--- src/rtl/icache_pkg.sv ---
// Shared types and constants for the I-cache refill path.
package icache_pkg;

  localparam int unsigned ADDR_W         = 32;
  localparam int unsigned LINE_W         = 128;
  localparam int unsigned WORD_W         = 32;
  localparam int unsigned OFFSET_W       = 4;
  localparam int unsigned WORDS_PER_LINE = 4;

  typedef enum logic [1:0] {
    IDLE = 2'd0,
    REQ  = 2'd1,
    FILL = 2'd2
  } refill_state_e;

  // Clear the byte-offset bits so the address points at the start of a line.
  function automatic logic [ADDR_W-1:0] line_align(input logic [ADDR_W-1:0] addr);
    return {addr[ADDR_W-1:OFFSET_W], OFFSET_W'(0)};
  endfunction

endpackage

--- src/rtl/icache_refill_ctrl.sv ---
// I-cache miss handler: accepts one line miss, fetches the full line from
// memory in a single beat, writes it into the cache arrays and returns the
// requested word.
// Optional watchdog: define REFILL_TIMEOUT_EN to abort a refill whose memory
// request goes unanswered for TIMEOUT_CYCLES cycles (pulses refill_err).
module icache_refill_ctrl #(
  parameter int unsigned ADDR_W         = icache_pkg::ADDR_W,
  parameter int unsigned LINE_W         = icache_pkg::LINE_W,
  parameter int unsigned WORD_W         = icache_pkg::WORD_W,
  parameter int unsigned TIMEOUT_CYCLES = 64
) (
  input  logic              clk,
  input  logic              rst,
  input  logic              miss_valid,
  output logic              miss_ready,
  input  logic [ADDR_W-1:0] miss_addr,
  output logic              mem_req,
  output logic [ADDR_W-1:0] mem_addr,
  input  logic              mem_ready,
  input  logic [LINE_W-1:0] mem_data_in,
  output logic              fill_valid,
  output logic [ADDR_W-1:0] fill_addr,
  output logic [LINE_W-1:0] fill_data,
  output logic              resp_valid,
  output logic [WORD_W-1:0] resp_data,
  output logic              refill_err
);

  import icache_pkg::*;

  localparam int unsigned WORDS  = LINE_W / WORD_W;
  localparam int unsigned SEL_W  = $clog2(WORDS);
  localparam int unsigned BYTE_W = $clog2(WORD_W / 8);

  // Elaboration-time sanity check of the configuration against the package.
  if (WORDS != WORDS_PER_LINE || (LINE_W / 8) != (1 << OFFSET_W) ||
      ADDR_W != icache_pkg::ADDR_W || TIMEOUT_CYCLES < 2) begin : g_cfg_check
    $error("icache_refill_ctrl: unsupported parameter combination");
  end

  refill_state_e state_q, state_d;

  logic [ADDR_W-1:0] addr_q, addr_d;
  logic [SEL_W-1:0]  word_sel_q, word_sel_d;

  logic accept;
  logic capture;
  logic timeout;

  logic              miss_ready_d;
  logic              mem_req_d;
  logic [ADDR_W-1:0] mem_addr_d;
  logic              fill_valid_d;
  logic [ADDR_W-1:0] fill_addr_d;
  logic [LINE_W-1:0] fill_data_d;
  logic              resp_valid_d;
  logic [WORD_W-1:0] resp_data_d;
  logic              refill_err_d;

  // Handshake qualifiers: a miss is taken only in IDLE, data only in REQ.
  assign accept  = (state_q == IDLE) && miss_valid;
  assign capture = (state_q == REQ) && mem_ready;

`ifdef REFILL_TIMEOUT_EN
  localparam int unsigned CNT_W = $clog2(TIMEOUT_CYCLES);

  logic [CNT_W-1:0] wait_cnt_q;

  // Watchdog: held at zero outside REQ, counts REQ cycles without mem_ready.
  always_ff @(posedge clk) begin
    if (rst) begin
      wait_cnt_q <= '0;
    end else if (state_q != REQ) begin
      wait_cnt_q <= '0;
    end else if (!mem_ready) begin
      wait_cnt_q <= wait_cnt_q + CNT_W'(1);
    end
  end

  // A late mem_ready in the final cycle still wins over the abort.
  assign timeout = (state_q == REQ) && !mem_ready &&
                   (wait_cnt_q == CNT_W'(TIMEOUT_CYCLES - 1));
`else
  assign timeout = 1'b0;
`endif

  // State register.
  always_ff @(posedge clk) begin
    if (rst) begin
      state_q <= IDLE;
    end else begin
      state_q <= state_d;
    end
  end

  // Next-state logic.
  always_comb begin
    state_d = state_q;
    unique case (state_q)
      IDLE: begin
        if (miss_valid) begin
          state_d = REQ;
        end
      end
      REQ: begin
        if (mem_ready) begin
          state_d = FILL;
        end else if (timeout) begin
          state_d = IDLE;
        end
      end
      FILL: begin
        state_d = IDLE;
      end
      default: begin
        state_d = IDLE;
      end
    endcase
  end

  // Next values of the registered outputs, decoded from the state being entered.
  always_comb begin
    addr_d       = addr_q;
    word_sel_d   = word_sel_q;
    miss_ready_d = 1'b0;
    mem_req_d    = 1'b0;
    mem_addr_d   = '0;
    fill_valid_d = 1'b0;
    fill_addr_d  = '0;
    fill_data_d  = '0;
    resp_valid_d = 1'b0;
    resp_data_d  = '0;
    refill_err_d = 1'b0;

    if (accept) begin
      addr_d     = ADDR_W'(line_align(miss_addr));
      word_sel_d = miss_addr[BYTE_W +: SEL_W];
    end

    miss_ready_d = (state_d == IDLE);

    if (state_d == REQ) begin
      mem_req_d  = 1'b1;
      mem_addr_d = addr_d;
    end

    if (capture) begin
      fill_valid_d = 1'b1;
      fill_addr_d  = addr_q;
      fill_data_d  = mem_data_in;
      resp_valid_d = 1'b1;
      resp_data_d  = mem_data_in[WORD_W * 32'(word_sel_q) +: WORD_W];
    end

    refill_err_d = timeout;
  end

  // Output and request-context registers.
  always_ff @(posedge clk) begin
    if (rst) begin
      addr_q     <= '0;
      word_sel_q <= '0;
      miss_ready <= 1'b1;
      mem_req    <= 1'b0;
      mem_addr   <= '0;
      fill_valid <= 1'b0;
      fill_addr  <= '0;
      fill_data  <= '0;
      resp_valid <= 1'b0;
      resp_data  <= '0;
      refill_err <= 1'b0;
    end else begin
      addr_q     <= addr_d;
      word_sel_q <= word_sel_d;
      miss_ready <= miss_ready_d;
      mem_req    <= mem_req_d;
      mem_addr   <= mem_addr_d;
      fill_valid <= fill_valid_d;
      fill_addr  <= fill_addr_d;
      fill_data  <= fill_data_d;
      resp_valid <= resp_valid_d;
      resp_data  <= resp_data_d;
      refill_err <= refill_err_d;
    end
  end

endmodule

--- config.mk ---
export PLATFORM = asap7
export DESIGN_NAME = icache_refill_ctrl
export DESIGN_NICKNAME = d
export VERILOG_FILES = /design/src/rtl/icache_pkg.sv /design/src/rtl/icache_refill_ctrl.sv
export SDC_FILE = /design/constraint.sdc
export NUM_CORES = 1
export LEC_CHECK = 0
export BUFFER_PORTS_ARGS = -buffer_cell BUFx4_ASAP7_75t_R
export CORE_MARGIN = 0.5
export CORE_UTILIZATION = 30
export CORNER = TC
export DETAILED_ROUTE_END_ITERATION = 8
export PLACE_DENSITY = 0.58
export SYNTH_ARGS = -nofsm -noshare
export SYNTH_HDL_FRONTEND = slang
export SYNTH_SLANG_ARGS = --single-unit
export TNS_END_PERCENT = 50
--- constraint.sdc ---
# times in ps, capacitances in fF
create_clock -name clk -period 570 [get_ports clk]
set_input_delay 28.5 -clock clk [delete_from_list [all_inputs] [get_ports clk]]
set_output_delay 28.5 -clock clk [all_outputs]
set_load 0.5 [all_outputs]
==> results of run 1 <==
-- cells by family after synthesis --
group / after synthesis / share of synthesized area
other: 1 / 0.000316
buffers and inverters: 354 / 0.135
AO/OA/AOI/OAI: 156 / 0.141
AND/OR/NAND/NOR: 268 / 0.174
flip-flops: 261 / 0.549
-- worst min-delay path by stage --
stage | cells past startpoint | to
3_3_place_gp | 1 | fill_addr[31]
3_5_place_dp | 1 | fill_addr[24]
4_1_cts | 2 | mem_addr[23]
2_1_floorplan | 1 | fill_data[127]
6_report | 3 | addr_q[8]
5_1_grt | 4 | fill_data[42]
-- through the flow --
step | util | total power, uW | setup slack [ps] | hold slack (ps) | cells
after floorplan | - | 677 | 342 | 34.1 | 1040
after global placement | 0.390 | 736 | 231 | 56.3 | 1537
after detailed placement | 0.390 | 737 | 229 | 56.4 | 1537
after CTS | 0.455 | 1210 | 217 | -18.2 | 1878
after global routing | 0.458 | 1230 | 198 | 0.0583 | 1894
final | 0.458 | 1200 | 211 | 2.22 | 1894
-- routing by layer --
layer / up-vias / track usage
M7: - / 0
M6: 0 / 0
M5: 0 / 0.0346
M4: 298 / 0.0363
M3: 570 / 0.167
M2: 5255 / 0.154
M1: 4430 / -
-- registers in the layout, indices dropped and copies added (netlist names) --
name / count
addr_q: 32
fill_addr: 32
fill_data: 128
mem_addr: 32
miss_ready: 1
resp_data: 32
state_q: 2
word_sel_q: 2
-- repair_timing --
action,in CTS,in global routing
setup endpoints to repair,0,0
endpoints found under the hold margin,223,17
hold buffers,314,16
-- power by group through the flow --
stage	clock network, uW	logic, uW	registers, uW
after floorplan	0	85.1	592
after CTS	454	178	577
final	448	179	577
after detailed placement	0	142	595
after global placement	0	141	595
after global routing	468	189	577
-- placed cells by master, fill, tap and decap left out, drive strengths merged --
cell type  count
AND2         129
AOI211        32
BUF          752
CKINVDC        1
DFFHQN       261
INV          297
NAND2         95
NAND3          1
NOR2          41
OA21          32
OA211         92
OR4            2
TIELO          1
-- area by class of cell --
| cell class | count | area, um^2 | share of cell area |
|---|---|---|---|
| Sequential cell | 261 | 76.1 | 0.364 |
| Timing Repair Buffer | 727 | 64.7 | 0.309 |
| Multi-Input combinational cell | 424 | 43.7 | 0.209 |
| Inverter | 296 | 13.0 | 0.0621 |
| Clock buffer | 25 | 6.81 | 0.0325 |
| Tap cell | 158 | 4.61 | 0.0220 |
| Clock inverter | 2 | 0.423 | 0.00202 |
| Tie cell | 1 | 0.0437 | 0.000209 |
-- worst min-delay path, cell delays in order --
cell and delay, ps:
BUFx2 16, BUFx4 25, OA211x2 30
==> impl_metrics.toml, run 1 <==
[clock_network]
htree_levels = 1
cts.clk_slew.worst_paths_ps = 16
numCtsBuffers = 16
clockRootBuffer = "BUFx8"
cts_resized = 0
cts_tree = "built"
clockBufferDepth = 3
clock-sinks = 261
insertion_delay_ps = 85
cts_setup_buffers = 0

[timing]
fin_setup_tns_ps = 0
min_period_over_period = 0.630
tightest_slew_ps = 207
fmax_mhz = 2780
drv_slew = 0
slew-limit-headroom = 0.354
fin_skew_ps = 7.78
hold_viol_final = 0
setup_viol = 0
layout_min_cycle_time_ps = 359
rsz0062_at_grt = "no"

[critical_path]
endpoint_kind = "flip-flop"
crit_path_top_delay_cell = "BUFx3"
timing.rr.start = "state_q[1]"
reg2reg_slack_ps = 211
rr_worst_depth = 5
crit_start = "state_q[1]"
cp-endpoint = "resp_data[25]"
arrival_ps = 420
cpPeakStageDelay_ps = 77
crit_family = "buffers and inverters"
crit_cells = 5
crit_path_max_fanout = 36
worstSetupPathType = "flip-flop to flip-flop"
critPathBufInv = 3
critical_path_required_ps = 631
reg2reg_to = "resp_data[25]"
cp_cell_sequence = "INVx2, OR4x1, BUFx3, BUFx3, AOI211x1"
crit_path_start_kind = "flip-flop"
cp_common_cell = "BUFx3"

[detailed_routing]
vias = 10600
drc = 0
m2Wirelength_um = 1190
wl_per_cell_um = 1.80
first_pass_iters = 4
routed_via_density = 5.57
route.m3.wl_um = 1650
finalWirelength_um = 3410
drt_iter0_markers = 167
dr.max_layer_used = "M5"
wl_m4_um = 324
postRouteAntennaNets = 0

[pwr]
p_int_uw = 930
comb_power_share = 0.149
pwr-share-clk = 0.372
p_per_area_nw_per_um2 = 5750
power.leakage_uw = 0.214
seqPwrFrac = 0.479
p_sw_uw = 274
vdd_drop_max_uv = 2930
p_sw_frac = 0.228

[logic_synthesis]
synth_most_common_cell = "INVx1"
ys.warnings.count = 1
yosysUniqueCellTypes = 18
synth.cells.most_frequent = "294 x INVx1, 261 x DFFHQNx1, 119 x AND2x2"
syn-instance-count = 1040
synth_top_area_frac = 0.549
synth.ff_latch_count = 261
async_reset_ff_frac = 0
syn-num-nets = 1204
ys_seq_area_frac = 0.549
syn_area_um2 = 139
synthTopCellsByArea = "DFFHQNx1 55%, INVx1 9.3%, OA211x2 7.7%"
synth_top_cell_by_area = "DFFHQNx1"
synthFlopType = "DFFHQNx1"
synth.avg_cell_area_um2 = 0.133

[placement]
placed_area_um2 = 178
dp_hpwl_um = 2390
place_congestion = 0.552
place.port_buffers = 389

[floorplanning]
ios = 393
coreArea_um2 = 457
row_count = 79
initial_utilization = 0.303
die_area_um2 = 506
die_h_um = 22.5
die_w_um = 22.5

[global_routing]
grtUsageTotal = 0.0800
grt_max_degree = 77
grt_pass1_wl_um = 5220
grt_pass1_vias = 10500
grt-ovfl-total = 0

[worst_hold_path]
hold_start = "miss_addr[8]"
hold_class = "input port to flip-flop"

[status]
status = "finished, final reports clean"

[cells_and_area]
num-nets-final = 1891
finalInstanceArea_um2 = 209
fillers = 2213
diodes = 0
area_delta_synth_final_pct = 51.2
drive_gt1_frac = 0.582

[run]
cap_viol_max_count = 0
(Power assumes the default switching activity.)
==> inputs of run 2 (changes only) <==
--- a/config.mk
+++ b/config.mk
@@ -10,7 +10,7 @@
 export CORE_UTILIZATION = 30
 export CORNER = TC
 export DETAILED_ROUTE_END_ITERATION = 8
-export PLACE_DENSITY = 0.58
+export PLACE_DENSITY = 0.6
 export SYNTH_ARGS = -nofsm -noshare
 export SYNTH_HDL_FRONTEND = slang
 export SYNTH_SLANG_ARGS = --single-unit
==> constraint.sdc (replaced) <==
# times in ps, capacitances in fF
create_clock -name clk -period 330 [get_ports clk]
set_input_delay 16.5 -clock clk [delete_from_list [all_inputs] [get_ports clk]]
set_output_delay 16.5 -clock clk [all_outputs]
set_load 0.5 [all_outputs]
==> run 2 against run 1 <==
Against the previous run: wire length increased by 3.6%; maximum frequency up 18%; final area increased by 4.8%; combinational power rose by 80%; sequential power increased by 73%; die area unchanged; final cell count rose by 6.9%; global-route usage rose by 0.11 points; clock skew increased by 1.6 ps; via count is 6.6% higher.
==> impl_metrics.toml, run 2 (synthesis gave the netlist of run 1 again) <==
[detailed_routing]
routed_via_density = 5.56
vias = 11300
first_pass_iters = 4
wl_per_cell_um = 1.75
postRouteAntennaNets = 0
drc = 0
finalWirelength_um = 3540
drt_iter0_markers = 101

[clock_network]
clockRootBuffer = "BUFx8"
cts.clk_slew.worst_paths_ps = 17
cts_tree = "built"
numCtsBuffers = 16
insertion_delay_ps = 87
htree_levels = 1
cts_resized = 0
clock-sinks = 261
clockBufferDepth = 3

[placement]
placed_cells = 1544
place.port_buffers = 389
dp_hpwl_um = 2410
dpl_worst_slack_ps = 57.0
placed_area_um2 = 179
place_congestion = 0.565

[critical_path]
crit_path_max_fanout = 64
critical_path_required_ps = 391
worstSetupPathType = "flip-flop to flip-flop"
endpoint_kind = "flip-flop"
arrival_ps = 367
crit_path_start_kind = "flip-flop"

[cells_and_area]
largest_register_ffs = 128
largest-register = "fill_data"
diodes = 0
final_common_cell = "BUFx2"
drive_gt1_frac = 0.612
layout_common_cells = "454 x BUFx2, 389 x BUFx4, 293 x INVx1"
num-nets-final = 2021
area_delta_synth_final_pct = 58.5
stdcell_count = 2025
finalInstanceArea_um2 = 220

[global_routing]
grtUsageTotal = 0.0811
grt_max_degree = 90
grt_pass1_vias = 10700
grt_pass1_wl_um = 5280
grt-ovfl-total = 0

[timing]
hold_viol_final = 0
setup_viol = 0
fin_setup_tns_ps = 0
tightest_slew_ps = 208
postLayoutSetupSlackWorst_ps = 24.8
fmax_mhz = 3280
drv_slew = 0
fin_skew_ps = 9.36
rsz0062_at_grt = "no"
layout_min_cycle_time_ps = 305
slew-limit-headroom = 0.349
min_period_over_period = 0.925
whs_ps = 3.18

[floorplanning]
row_count = 79
ios = 393
initial_utilization = 0.303
die_area_um2 = 506
die_w_um = 22.5
die_h_um = 22.5
coreArea_um2 = 457

[pwr]
p_per_area_nw_per_um2 = 9560
vdd_drop_max_uv = 8870
power.leakage_uw = 0.232

[worst_hold_path]
hold_class = "input port to flip-flop"

[status]
status = "finished, final reports clean"

[run]
cap_viol_max_count = 0
[run 2: cell types whose count changed in the layout (fill, tap and decap cells not counted)]
cell,change
INVx3,-1
CKINVDCx6p67,-1
BUFx6f,+1
BUFx2,+123
BUFx4f,+2
CKINVDCx10,+1
BUFx10,+1
BUFx3,+4
CKINVDCx5p33,+1
[run 2: routing by layer]
metal  part of all wire  up-vias  track usage  routed length, um
M1                    -     4691            -                  -
M2                 0.35     5643        0.158               1240
M3                 0.49      615        0.169               1740
M4                0.089      302       0.0321                316
M5                0.070        2       0.0371                246
M6                    0        0            0                  0
M7                    0        -            0                  0
[run 2: worst max-delay path, cell delays in order, from the launching register on]
cell and delay [ps]:
DFFHQNx1 67, INVx2 18, OR4x1 48, BUFx10 46, AOI211x1 42
[run 2: through the flow]
step           utilization  power [uW]
2_1_floorplan            -        1170
3_3_place_gp         0.392        1280
3_5_place_dp         0.392        1280
4_1_cts              0.458        2090
5_1_grt              0.480        2150
6_report             0.480        2100
[run 2: final cells by class]
type	instances	area, um^2
clock buffers	26	6.84
clock inverters	2	0.671
fillers	2170	238
inverters	296	13.0
multi-input cells	424	43.7
flip-flops and latches	261	76.1
well taps	158	4.61
tie cells	1	0.0437
repair buffers	857	74.6
[run 2: worst paths after layout]
check                                      from            end  slack (ps)  cells after the start
worst min-delay path            mem_data_in[62]  resp_data[30]           3                      5
worst max register to register       state_q[1]  resp_data[13]          25                      4
worst min register to register        addr_q[5]   fill_addr[5]          49                      1
worst max-delay path                 state_q[1]  resp_data[13]          25                      4
[run 2: what timing repair did]
action,CTS,global route
hold endpoints to repair,223,99
setup buffers,0,0
hold buffers,315,138
[run 2: where the power goes]
group	switching (uW)	total [uW]	internal, uW
Combinational	124	323	199
Clock	341	780	439
Sequential	17.4	996	979
Total	482	2100	1620
==> inputs of run 3 (changes only) <==
--- a/config.mk
+++ b/config.mk
@@ -6,11 +6,10 @@
 export NUM_CORES = 1
 export LEC_CHECK = 0
 export BUFFER_PORTS_ARGS = -buffer_cell BUFx4_ASAP7_75t_R
-export CORE_MARGIN = 0.5
-export CORE_UTILIZATION = 30
+export CORE_UTILIZATION = 40
 export CORNER = TC
 export DETAILED_ROUTE_END_ITERATION = 8
-export PLACE_DENSITY = 0.6
+export PLACE_DENSITY = 0.74
 export SYNTH_ARGS = -nofsm -noshare
 export SYNTH_HDL_FRONTEND = slang
 export SYNTH_SLANG_ARGS = --single-unit
==> run 3 against run 2 <==
Against the previous run: clock power grew 2.9%; combinational power grew 19%; critical path depth grew 2.
==> impl_metrics.toml, run 3 (synthesis gave the netlist of run 1 again) <==
[critical_path]
endpoint_kind = "flip-flop"
critical_path_required_ps = 417
cp_cell_sequence = "INVx2, OR4x1, INVx3, BUFx6f, AND2x2, BUFx2"
crit_path_top_delay_cell = "DFFHQNx1"
worstSetupPathType = "flip-flop to flip-flop"
cpPeakStageDelay_ps = 66
crit_path_max_fanout = 30
rr_worst_depth = 6
arrival_ps = 388
crit_path_start_kind = "flip-flop"

[clock_network]
cts_setup_buffers = 0
cts.clk_slew.worst_paths_ps = 16
hold_buffers = 318
numCtsBuffers = 30
clockBufferDepth = 3
clockRootBuffer = "BUFx4"
htree_levels = 1
clock-sinks = 261
cts_tree = "built"
cts_resized = 0
insertion_delay_ps = 102

[global_routing]
grt_pass1_wl_um = 5720
grtUsageTotal = 0.105
grt_max_degree = 65
grt_pass1_vias = 11000
grt-ovfl-total = 0

[cells_and_area]
diodes = 0
drive_gt1_frac = 0.658
largest-register = "fill_data"
num-nets-final = 2264
fin_util = 0.693
fillers = 1209
area_delta_synth_final_pct = 70.7
layout_common_cells = "690 x BUFx2, 392 x BUFx4, 294 x INVx1"
largest_register_ffs = 128
final_common_cell = "BUFx2"

[timing]
setup_viol = 0
hold_viol_final = 0
drv_slew = 0
slew-limit-headroom = 0.477
min_period_over_period = 0.914
fin_setup_tns_ps = 0
fin_skew_ps = 7.60
fmax_mhz = 3310
postLayoutSetupSlackWorst_ps = 28.3
layout_min_cycle_time_ps = 302
tightest_slew_ps = 167
rsz0062_at_grt = "no"

[pwr]
p_sw_frac = 0.233
finalPower_uw = 2180
comb_power_share = 0.176
vdd_drop_max_uv = 3450
seqPwrFrac = 0.456
power.leakage_uw = 0.249
pwr-share-clk = 0.368
p_sw_uw = 510
p_int_uw = 1670
p_per_area_nw_per_um2 = 9230

[detailed_routing]
drc = 0
drt_iter0_markers = 223
routed_via_density = 5.89
first_pass_iters = 4
wl_per_cell_um = 2.10
finalWirelength_um = 4740
vias = 13300
postRouteAntennaNets = 0

[placement]
dpl_worst_slack_ps = 56.5
place.port_buffers = 389
place_congestion = 0.576
dp_hpwl_um = 2510

[floorplanning]
die_area_um2 = 425
ios = 393
initial_utilization = 0.406
row_count = 68
coreArea_um2 = 341
die_w_um = 20.6
die_h_um = 20.6

[worst_hold_path]
hold_class = "input port to flip-flop"
hold_depth = 5

[status]
status = "finished, final reports clean"

[run]
cap_viol_max_count = 0
==> run 3: cell type report <==
class                   instances  area, um^2  area share
clock buffers                  55        8.24      0.0348
clock inverters                 1      0.0729    0.000308
repair buffers               1086        91.3       0.386
tie cells                       1      0.0437    0.000185
flip-flops and latches        261        76.1       0.322
multi-input cells             424        43.7       0.185
inverters                     296        13.0      0.0549
well taps                     136        3.97      0.0168
==> run 3: final timing paths <==
kind,startpoint,endpoint,slack [ps]
worst max-delay path,state_q[1],fill_data[49],28
worst min-delay path,mem_ready,state_q[1],9
worst max register to register,state_q[1],fill_data[49],28
worst min register to register,addr_q[11],fill_addr[11],52
==> run 3: through the flow <==
step | std cells | instance area, um^2 | hold slack [ps]
final | 2260 | 236 | 8.72
after global placement | 1522 | 178 | 48.6
after global routing | 2260 | 236 | 0.351
after floorplan | 1040 | 139 | 22.1
after detailed placement | 1522 | 178 | 48.8
after CTS | 1896 | 210 | -57.9
==> run 3: layer usage <==
metal	wire length [um]	global-route usage	vias to the layer above
M2	1310	0.186	6732
M4	557	0.0611	356
M6	0	0	0
M1	-	-	5191
M3	2500	0.218	1037
M7	0	0	-
M5	367	0.0511	0
==> run 3: worst max-delay path: cells and delay by family (launching register included) <==
kind	cells	cell delay (ps)
buf+inv	4	126
flops	1	66
simple gates	2	77
==> run 3: power groups by stage <==
stage                     combinational, uW  clock [uW]  sequential (uW)
after floorplan                         147           0             1020
after global placement                  247           0             1030
after detailed placement                248           0             1030
after CTS                               299         798              995
after global routing                    399         834              995
final                                   385         803              995
